[src/rtl/uart_fifo_if.sv]
// uart_fifo_if: 32-bit peripheral bus between the CPU and the UART.
//   data_in  host -> UART write data
//   addr     host -> UART word register index
//   cs       host -> UART block select
//   oe       host -> UART read strobe
//   wstrb    host -> UART byte write enables
//   data_out UART -> host combinational read data (0 unless cs && oe)
interface uart_fifo_if;
  logic [31:0] data_in;
  logic [31:0] data_out;
  logic [5:0]  addr;
  logic        cs;
  logic        oe;
  logic [3:0]  wstrb;

  modport master (output data_in, addr, cs, oe, wstrb, input data_out);
  modport slave  (input data_in, addr, cs, oe, wstrb, output data_out);
endinterface

[src/rtl/uart_fifo.sv]
// uart_fifo: full-duplex 8-bit UART with TX/RX FIFOs, optional parity,
// 1/2 stop bits, per-byte error flags, sticky overflow flags, level irq.
//   clk, rst  clock, asynchronous active-high reset
//   bus       peripheral bus (slave side): DATA 0x00, STATUS 0x01,
//             CTRL 0x02, BRR 0x03
//   rxd       asynchronous serial input
//   txd       serial output, idle high
//   irq       registered level interrupt
module uart_fifo #(
  parameter int TX_DEPTH  = 16,
  parameter int RX_DEPTH  = 16,
  parameter int BRR_WIDTH = 16,
  parameter int RESET_BRR = 0
) (
  input  logic       clk,
  input  logic       rst,
  uart_fifo_if.slave bus,
  input  logic       rxd,
  output logic       txd,
  output logic       irq
);
  localparam int TAW = $clog2(TX_DEPTH);
  localparam int RAW = $clog2(RX_DEPTH);
  localparam logic [TAW:0]           TX_FULL_CNT = (TAW+1)'(TX_DEPTH);
  localparam logic [RAW:0]           RX_FULL_CNT = (RAW+1)'(RX_DEPTH);
  localparam logic [BRR_WIDTH-1:0]   BRR_RST     = BRR_WIDTH'(RESET_BRR);
  localparam logic [BRR_WIDTH-1:0]   BRR_ONE     = BRR_WIDTH'(1);
  localparam logic [TAW:0]           TP_ONE      = (TAW+1)'(1);
  localparam logic [RAW:0]           RP_ONE      = (RAW+1)'(1);

  typedef enum logic [2:0] {S_IDLE, S_START, S_DATA, S_PAR, S_STOP} state_t;

  // control / status
  logic [7:0]           ctrl_q, ctrl_d;
  logic [BRR_WIDTH-1:0] brr_q, brr_d;
  logic                 rxovf_q, rxovf_d, txovf_q, txovf_d, irq_q, irq_d;

  // FIFOs: pointers carry one extra wrap bit so full and empty differ
  logic [7:0]     tx_mem [TX_DEPTH];
  logic [9:0]     rx_mem [RX_DEPTH];
  logic [TAW:0]   tx_wr_q, tx_wr_d, tx_rd_q, tx_rd_d, tx_cnt;
  logic [RAW:0]   rx_wr_q, rx_wr_d, rx_rd_q, rx_rd_d, rx_cnt;
  logic           tx_empty, tx_full, rx_empty, rx_full, tx_idle;
  logic           tx_push, tx_pop, rx_push, rx_push_req, rx_pop;
  logic [7:0]     tx_head;
  logic [9:0]     rx_head, rx_wdata;

  // transmitter
  state_t               tx_st_q, tx_st_d;
  logic [BRR_WIDTH-1:0] tx_tmr_q, tx_tmr_d;
  logic [2:0]           tx_bit_q, tx_bit_d;
  logic [7:0]           tx_sh_q, tx_sh_d;
  logic                 tx_par_q, tx_par_d, txd_q, txd_d, tx_load;

  // receiver; rx_sync_q[1:0] is the synchroniser, [2] the previous sample
  logic [2:0]           rx_sync_q, rx_sync_d;
  state_t               rx_st_q, rx_st_d;
  logic [BRR_WIDTH-1:0] rx_tmr_q, rx_tmr_d, rx_half_ld;
  logic [BRR_WIDTH:0]   brr_p1;
  logic [2:0]           rx_bit_q, rx_bit_d;
  logic [7:0]           rx_sh_q, rx_sh_d;
  logic                 rx_pe_q, rx_pe_d, rx_s, rx_fall;

  logic wr_data, rd_data, par_en, odd, two_stop, rx_en, tx_en;
  logic [31:0] rdata;
  logic unused_bits;

  assign par_en   = ctrl_q[0] ^ ctrl_q[1];
  assign odd      = ctrl_q[1];
  assign two_stop = ctrl_q[2];
  assign rx_en    = ctrl_q[3];
  assign tx_en    = ctrl_q[4];

  assign wr_data = bus.cs && bus.addr == 6'd0 && bus.wstrb[0];
  assign rd_data = bus.cs && bus.oe && bus.addr == 6'd0;

  assign tx_cnt   = tx_wr_q - tx_rd_q;
  assign rx_cnt   = rx_wr_q - rx_rd_q;
  assign tx_empty = tx_cnt == '0;
  assign tx_full  = tx_cnt == TX_FULL_CNT;
  assign rx_empty = rx_cnt == '0;
  assign rx_full  = rx_cnt == RX_FULL_CNT;
  assign tx_idle  = tx_empty && tx_st_q == S_IDLE;
  assign tx_head  = tx_mem[tx_rd_q[TAW-1:0]];
  assign rx_head  = rx_mem[rx_rd_q[RAW-1:0]];

  // a push into a full FIFO is still accepted when the same edge pops
  assign tx_push = wr_data && (!tx_full || tx_pop);
  assign rx_pop  = rd_data && !rx_empty;
  assign rx_push = rx_push_req && (!rx_full || rx_pop);

  assign rx_s    = rx_sync_q[1];
  assign rx_fall = rx_sync_q[2] && !rx_sync_q[1];
  assign brr_p1  = {1'b0, brr_q} + {{BRR_WIDTH{1'b0}}, 1'b1};
  // timer is checked at zero, so load half-1 to land on the start centre
  assign rx_half_ld = (brr_p1[BRR_WIDTH:1] == '0) ? '0 : brr_p1[BRR_WIDTH:1] - BRR_ONE;

  assign unused_bits = ^{bus.data_in[31:24], bus.wstrb[3], brr_p1[0]};

  // ---------------- transmitter ----------------
  always_comb begin
    tx_st_d  = tx_st_q;
    tx_tmr_d = tx_tmr_q;
    tx_bit_d = tx_bit_q;
    tx_sh_d  = tx_sh_q;
    tx_par_d = tx_par_q;
    txd_d    = txd_q;
    tx_load  = 1'b0;
    if (tx_st_q != S_IDLE)
      tx_tmr_d = (tx_tmr_q == '0) ? brr_q : tx_tmr_q - BRR_ONE;
    case (tx_st_q)
      S_IDLE: begin
        txd_d = 1'b1;
        if (tx_en && !tx_empty) tx_load = 1'b1;
      end
      S_START: if (tx_tmr_q == '0) begin
        tx_st_d  = S_DATA;
        txd_d    = tx_sh_q[0];
        tx_sh_d  = tx_sh_q >> 1;
        tx_bit_d = 3'd0;
      end
      S_DATA: if (tx_tmr_q == '0) begin
        if (tx_bit_q == 3'd7) begin
          tx_bit_d = 3'd0;
          tx_st_d  = par_en ? S_PAR : S_STOP;
          txd_d    = par_en ? tx_par_q : 1'b1;
        end else begin
          tx_bit_d = tx_bit_q + 3'd1;
          txd_d    = tx_sh_q[0];
          tx_sh_d  = tx_sh_q >> 1;
        end
      end
      S_PAR: if (tx_tmr_q == '0) begin
        tx_st_d = S_STOP;
        txd_d   = 1'b1;
      end
      S_STOP: if (tx_tmr_q == '0) begin
        if (two_stop && tx_bit_q == 3'd0) tx_bit_d = 3'd1;
        else if (tx_en && !tx_empty)      tx_load  = 1'b1;  // no idle gap
        else                              tx_st_d  = S_IDLE;
      end
      default: tx_st_d = S_IDLE;
    endcase
    if (tx_load) begin
      tx_st_d  = S_START;
      txd_d    = 1'b0;
      tx_tmr_d = brr_q;
      tx_bit_d = 3'd0;
      tx_sh_d  = tx_head;
      tx_par_d = ^tx_head ^ odd;
    end
  end
  assign tx_pop = tx_load;

  // ---------------- receiver ----------------
  always_comb begin
    rx_sync_d   = {rx_sync_q[1:0], rxd};
    rx_st_d     = rx_st_q;
    rx_tmr_d    = rx_tmr_q;
    rx_bit_d    = rx_bit_q;
    rx_sh_d     = rx_sh_q;
    rx_pe_d     = rx_pe_q;
    rx_push_req = 1'b0;
    if (rx_st_q != S_IDLE)
      rx_tmr_d = (rx_tmr_q == '0) ? brr_q : rx_tmr_q - BRR_ONE;
    case (rx_st_q)
      S_IDLE: if (rx_fall) begin
        rx_st_d  = S_START;
        rx_tmr_d = rx_half_ld;
      end
      S_START: if (rx_tmr_q == '0) begin
        rx_st_d  = rx_s ? S_IDLE : S_DATA;  // high at centre: false start
        rx_bit_d = 3'd0;
      end
      S_DATA: if (rx_tmr_q == '0) begin
        rx_sh_d = {rx_s, rx_sh_q[7:1]};
        if (rx_bit_q == 3'd7) begin
          rx_st_d = par_en ? S_PAR : S_STOP;
          rx_pe_d = 1'b0;
        end else begin
          rx_bit_d = rx_bit_q + 3'd1;
        end
      end
      S_PAR: if (rx_tmr_q == '0) begin
        rx_pe_d = rx_s ^ (^rx_sh_q) ^ odd;
        rx_st_d = S_STOP;
      end
      S_STOP: if (rx_tmr_q == '0) begin
        rx_push_req = 1'b1;
        rx_st_d     = S_IDLE;
      end
      default: rx_st_d = S_IDLE;
    endcase
    if (!rx_en) begin
      rx_st_d     = S_IDLE;
      rx_push_req = 1'b0;
    end
  end
  // after a framing error the line is low, so rx_fall only re-arms on high
  assign rx_wdata = {!rx_s, rx_pe_q, rx_sh_q};

  // ---------------- registers and FIFO pointers ----------------
  always_comb begin
    ctrl_d  = ctrl_q;
    brr_d   = brr_q;
    rxovf_d = rxovf_q;
    txovf_d = txovf_q;
    tx_wr_d = tx_wr_q + (tx_push ? TP_ONE : '0);
    tx_rd_d = tx_rd_q + (tx_pop  ? TP_ONE : '0);
    rx_wr_d = rx_wr_q + (rx_push ? RP_ONE : '0);
    rx_rd_d = rx_rd_q + (rx_pop  ? RP_ONE : '0);
    if (bus.cs && bus.addr == 6'd1 && bus.wstrb[0]) begin
      if (bus.data_in[5]) rxovf_d = 1'b0;
      if (bus.data_in[6]) txovf_d = 1'b0;
    end
    // overflow setting wins over a same-cycle clear
    if (wr_data && !tx_push)     txovf_d = 1'b1;
    if (rx_push_req && !rx_push) rxovf_d = 1'b1;
    if (bus.cs && bus.addr == 6'd2 && bus.wstrb[0]) ctrl_d = bus.data_in[7:0];
    if (bus.cs && bus.addr == 6'd3)
      for (int i = 0; i < BRR_WIDTH; i++)
        if (bus.wstrb[i/8]) brr_d[i] = bus.data_in[i];
    irq_d = (ctrl_q[5] & !rx_empty) | (ctrl_q[6] & tx_empty) |
            (ctrl_q[7] & (rxovf_q | txovf_q));
  end

  always_comb begin
    rdata = '0;
    if (bus.cs && bus.oe)
      case (bus.addr)
        6'd0:    rdata = rx_empty ? '0 : {22'b0, rx_head};
        6'd1:    rdata = {8'h00, 8'(tx_cnt), 8'(rx_cnt), 1'b0, txovf_q, rxovf_q,
                          tx_idle, tx_full, tx_empty, rx_full, !rx_empty};
        6'd2:    rdata = {24'b0, ctrl_q};
        6'd3:    rdata = 32'(brr_q);
        default: rdata = '0;
      endcase
  end
  assign bus.data_out = rdata;
  assign txd = txd_q;
  assign irq = irq_q;

  always_ff @(posedge clk) begin
    if (tx_push) tx_mem[tx_wr_q[TAW-1:0]] <= bus.data_in[7:0];
    if (rx_push) rx_mem[rx_wr_q[RAW-1:0]] <= rx_wdata;
  end

  always_ff @(posedge clk or posedge rst) begin
    if (rst) begin
      ctrl_q    <= 8'h18;
      brr_q     <= BRR_RST;
      rxovf_q   <= 1'b0;
      txovf_q   <= 1'b0;
      irq_q     <= 1'b0;
      tx_wr_q   <= '0;
      tx_rd_q   <= '0;
      rx_wr_q   <= '0;
      rx_rd_q   <= '0;
      tx_st_q   <= S_IDLE;
      tx_tmr_q  <= '0;
      tx_bit_q  <= '0;
      tx_sh_q   <= '0;
      tx_par_q  <= 1'b0;
      txd_q     <= 1'b1;
      rx_sync_q <= '1;
      rx_st_q   <= S_IDLE;
      rx_tmr_q  <= '0;
      rx_bit_q  <= '0;
      rx_sh_q   <= '0;
      rx_pe_q   <= 1'b0;
    end else begin
      ctrl_q    <= ctrl_d;
      brr_q     <= brr_d;
      rxovf_q   <= rxovf_d;
      txovf_q   <= txovf_d;
      irq_q     <= irq_d;
      tx_wr_q   <= tx_wr_d;
      tx_rd_q   <= tx_rd_d;
      rx_wr_q   <= rx_wr_d;
      rx_rd_q   <= rx_rd_d;
      tx_st_q   <= tx_st_d;
      tx_tmr_q  <= tx_tmr_d;
      tx_bit_q  <= tx_bit_d;
      tx_sh_q   <= tx_sh_d;
      tx_par_q  <= tx_par_d;
      txd_q     <= txd_d;
      rx_sync_q <= rx_sync_d;
      rx_st_q   <= rx_st_d;
      rx_tmr_q  <= rx_tmr_d;
      rx_bit_q  <= rx_bit_d;
      rx_sh_q   <= rx_sh_d;
      rx_pe_q   <= rx_pe_d;
    end
  end
endmodule

[src/flat_wrapper.sv]
// flat-port wrapper written by rule: the top's interface ports become plain ports
module uart_fifo_flat 
#(
  parameter int TX_DEPTH  = 16,
  parameter int RX_DEPTH  = 16,
  parameter int BRR_WIDTH = 16,
  parameter int RESET_BRR = 0
)
  (clk, rst, rxd, txd, irq, bus_data_in, bus_addr, bus_cs, bus_oe, bus_wstrb, bus_data_out);
  uart_fifo_if bus_i ();
  input  logic clk;
  input  logic rst;
  input  logic rxd;
  output logic txd;
  output logic irq;
  input wire logic [$bits(bus_i.data_in)-1:0] bus_data_in;
  input wire logic [$bits(bus_i.addr)-1:0] bus_addr;
  input wire logic [$bits(bus_i.cs)-1:0] bus_cs;
  input wire logic [$bits(bus_i.oe)-1:0] bus_oe;
  input wire logic [$bits(bus_i.wstrb)-1:0] bus_wstrb;
  output wire logic [$bits(bus_i.data_out)-1:0] bus_data_out;
  assign bus_i.data_in = bus_data_in;
  assign bus_i.addr = bus_addr;
  assign bus_i.cs = bus_cs;
  assign bus_i.oe = bus_oe;
  assign bus_i.wstrb = bus_wstrb;
  assign bus_data_out = bus_i.data_out;
  uart_fifo #(.TX_DEPTH(TX_DEPTH), .RX_DEPTH(RX_DEPTH), .BRR_WIDTH(BRR_WIDTH), .RESET_BRR(RESET_BRR)) u_core (.clk(clk), .rst(rst), .bus(bus_i), .rxd(rxd), .txd(txd), .irq(irq));
endmodule
[config.mk]
export PLATFORM = asap7
export DESIGN_NAME = uart_fifo_flat
export DESIGN_NICKNAME = d
export VERILOG_FILES = /design/src/rtl/uart_fifo_if.sv /design/src/rtl/uart_fifo.sv /design/src/flat_wrapper.sv
export SDC_FILE = /design/constraint.sdc
export NUM_CORES = 1
export LEC_CHECK = 0
export BUFFER_PORTS_ARGS = -buffer_cell BUFx4_ASAP7_75t_R
export CAP_MARGIN = 0
export CORE_ASPECT_RATIO = 0.8
export CORE_MARGIN = 2.5
export CORE_UTILIZATION = 60
export CORNER = BC
export DETAILED_ROUTE_END_ITERATION = 10
export HOLD_SLACK_MARGIN = 10.0
export PLACE_DENSITY = 0.82
export SYNTH_ARGS = -nofsm -noshare
export SYNTH_HDL_FRONTEND = slang
export SYNTH_SLANG_ARGS = --single-unit
[constraint.sdc]
# times in ps, capacitances in fF
create_clock -name clk -period 504 [get_ports clk]
set_clock_uncertainty 5 [all_clocks]
set_input_delay 25.2 -clock clk [delete_from_list [all_inputs] [get_ports clk]]
set_output_delay 25.2 -clock clk [all_outputs]
set_load 1 [all_outputs]
==> flow_summary.json <==
{
  "critical_path_required_ps": 474,
  "dr.pass1.iters": 4,
  "gp_congestion": 0.592,
  "rsz0062_at_grt": "no",
  "startpoint_type": "flip-flop",
  "p_seq_frac": 0.384,
  "cts_sinks": 401,
  "relSlewSlack": 0.370,
  "drt_iter0_markers": 590,
  "criticalPathCategory": "flip-flop to output port",
  "synthTopCellsByArea": "DFFHQNx1 (26%), DFFASRHQNx1 (13%), NAND2x1 (11%)",
  "numCtsBuffers": 21,
  "synth_comb_area_leader": "compound AO/OA/AOI/OAI gates",
  "final-setup-viol-count": 0,
  "synth_top_area_cell": "DFFHQNx1",
  "yosysSeqAreaShare": 0.399,
  "clkPwrFrac": 0.236,
  "fin_nets": 2544,
  "slowest_delay_ps": 57,
  "ys_warn_count": 1,
  "initial_core_util": 0.611,
  "cts_tree": "built",
  "ys.flop_type": "DFFHQNx1",
  "synth_simple_gate_area_frac": 0.229,
  "avgRoutedWirePerCell_um": 2.46,
  "crit_chain": "BUFx3, BUFx6f, OA211x2, OR3x1, AND3x1, AO21x1, AO222x2, AND2x2, BUFx4",
  "swShare": 0.332,
  "area_growth_pct": 4.03,
  "overflow": 0,
  "combPwrFrac": 0.380,
  "viasPerCell": 8.04,
  "power.density_nw_per_um2": 11500,
  "syn_area_um2": 318,
  "worst_path_max_delay_cell": "BUFx3",
  "intPower_w": 0.00253,
  "final-hold-violation-count": 0,
  "cts_max_level": 1,
  "crit_path_end_kind": "output port",
  "hpwlAfterDp_mm": 4.47,
  "yosys.area_share.adder": 0.00294,
  "cp.arrival_ps": 439,
  "core_region_area_um2": 519,
  "fmax_mhz": 2130,
  "synth_top_area_share": 0.264,
  "power.switching_w": 0.00126,
  "grt_start_max_net_pins": 96,
  "synth_cells": 2424,
  "outcome": "complete, no violations",
  "worst_pin_slew_ps": 202,
  "ios": 81,
  "peakVddDrop_mv": 6.39,
  "cp_max_fo": 85,
  "crit_family": "buffers and inverters",
  "port_buffers": 51,
  "dieArea_um2": 786,
  "wl_mm": 6.63,
  "clk_latency_ps": 75,
  "path_buf_inv": 3,
  "synth_cell_types": 50,
  "cts_resized": 0,
  "grt_pass1_vias": 19000,
  "clkTransAtPathRegs_ps": 20,
  "die_x_um": 30.7,
  "fin_cells": 2697,
  "ant_nets": 0,
  "synth_common_cells": "NAND2x1 (390), DFFHQNx1 (288), OA21x2 (250)",
  "report.final.slew_viol_count": 0,
  "cts_buffer_depth": 3,
  "final.setup.tns_ps": 0,
  "postSynthAreaPerCell_um2": 0.131,
  "die_h_um": 25.6,
  "fin_crit_sh": 0.931,
  "min_path_type": "input pin to flip-flop",
  "cap_violations": 0,
  "numPlacedInstances": 2588,
  "yosysMostFrequentCell": "NAND2x1",
  "drive_above_1_share": 0.340,
  "fill_cells": 2558,
  "track_usage": 0.0982,
  "layout_min_cycle_time_ps": 469,
  "synth_async_sr_flop_share": 0.282,
  "rows": 75,
  "drc_errors": 0,
  "grt_pass1_wl_mm": 10.1,
  "antenna_cells": 0,
  "cts-root-buf": "BUFx8",
  "synth_compound_area_frac": 0.241,
  "p_leak_nw": 220,
  "via_count": 21700,
  "synth-seq-cells": 401,
  "synthXorXnorAreaFrac": 0.0369
}
==> worst register-to-register path: cells and delay by family, from the launching register on <==
| kind | cells | stage delay (ps) |
|---|---|---|
| simple gates | 4 | 182 |
| xor+xnor | 3 | 84 |
| compound gates | 2 | 63 |
| flops | 1 | 48 |
| buf+inv | 1 | 34 |
| fa+ha+maj | 1 | 24 |
==> cell type report <==
type | count | area [µm²] | area share
Clock buffer | 30 | 8.09 | 0.0245
Clock inverter | 7 | 0.685 | 0.00207
Inverter | 221 | 9.70 | 0.0294
Multi-Input combinational cell | 1583 | 162 | 0.490
Sequential cell | 401 | 127 | 0.384
Tap cell | 188 | 5.48 | 0.0166
Tie cell | 124 | 5.42 | 0.0164
Timing Repair Buffer | 143 | 12.3 | 0.0373
==> sequential cells by signal (all words and copies together) (netlist names), 8 cells and up <==
| signal | flops |
|---|---|
| u_core.rx_mem | 160 |
| u_core.tx_mem | 128 |
| u_core.brr_q | 16 |
| u_core.rx_tmr_q | 16 |
| u_core.tx_tmr_q | 16 |
| u_core.ctrl_q | 8 |
| u_core.rx_sh_q | 8 |
| u_core.tx_sh_q | 8 |
==> cell usage in the layout (no fill, tap or decap), types with 24 or more instances in the layout <==
cell type    instances
NOR2x1              40
AO21x1              92
INVx1              219
AND4x1              24
BUFx2               75
OA21x2             250
OR4x1               26
AOI21x1            105
DFFASRHQNx1        113
AND3x1              57
OA211x2            153
OR2x2               26
OR3x1               84
DFFHQNx1           288
NAND2x1            390
XNOR2x2             57
AND2x2             134
BUFx4               51
TIEHIx1            113
OAI21x1             34
==> power groups by stage <==
stage | Sequential (W) | Clock (W) | Combinational [W]
3_3_place_gp | 0.00149 | 0 | 0.00139
4_1_cts | 0.00145 | 0.000893 | 0.00143
2_1_floorplan | 0.00143 | 0 | 0.00136
6_report | 0.00145 | 0.000893 | 0.00144
5_1_grt | 0.00146 | 0.000926 | 0.00149
3_5_place_dp | 0.00149 | 0 | 0.00141
==> logic make-up after synthesis <==
family | count (synthesis)
AO/OA/AOI/OAI | 696
XOR/XNOR | 73
adder cells (fa/ha/maj) | 6
buffers and inverters | 438
flip-flops | 401
other | 2
AND/OR/NAND/NOR | 808
==> final timing paths <==
kind / slack [ps] / startpoint / depth (start not counted) / endpoint
worst max register to register: 50 / u_core.tx_rd_q[0] / 11 / u_core.tx_wr_q[4]
worst min register to register: 25 / u_core.rx_sync_q[0] / 1 / u_core.rx_sync_q[1]
min in group asynchronous: 15 / rst / 4 / u_core.tx_sh_q[6]
max in group asynchronous: 346 / rst / 5 / u_core.txd
worst min-delay path: 11 / bus_wstrb[0] / 5 / u_core.rxovf_q
worst max-delay path: 35 / u_core.rx_rd_q[0] / 9 / bus_data_out[6]
==> per-stage QoR <==
step | instance area [µm²] | worst slack (ps) | total power (W) | hold slack, ps | util
after global placement | 316 | 69.0 | 0.00288 | 26.0 | 0.609
after detailed placement | 316 | 63.0 | 0.00290 | 26.1 | 0.609
after global routing | 330 | 23.1 | 0.00387 | 10.0 | 0.636
final | 330 | 34.7 | 0.00379 | 11.2 | 0.636
after CTS | 330 | 54.2 | 0.00377 | 10.6 | 0.636
after floorplan | 323 | 110 | 0.00279 | 10.2 | -
==> routing by layer <==
| metal | global-route usage | share of wire | wire length, µm |
|---|---|---|---|
| M7 | 0 | 0 | 0 |
| M6 | 0 | 0 | 0 |
| M5 | 0.0122 | 0.019 | 129 |
| M4 | 0.0243 | 0.14 | 900 |
| M3 | 0.197 | 0.48 | 3160 |
| M2 | 0.244 | 0.37 | 2450 |
==> timing repair <==
action	CTS	global route
hold buffers	72	0
hold endpoints to repair	198	0
setup buffers	0	0
Note: power is estimated with default switching activity, not from simulation.
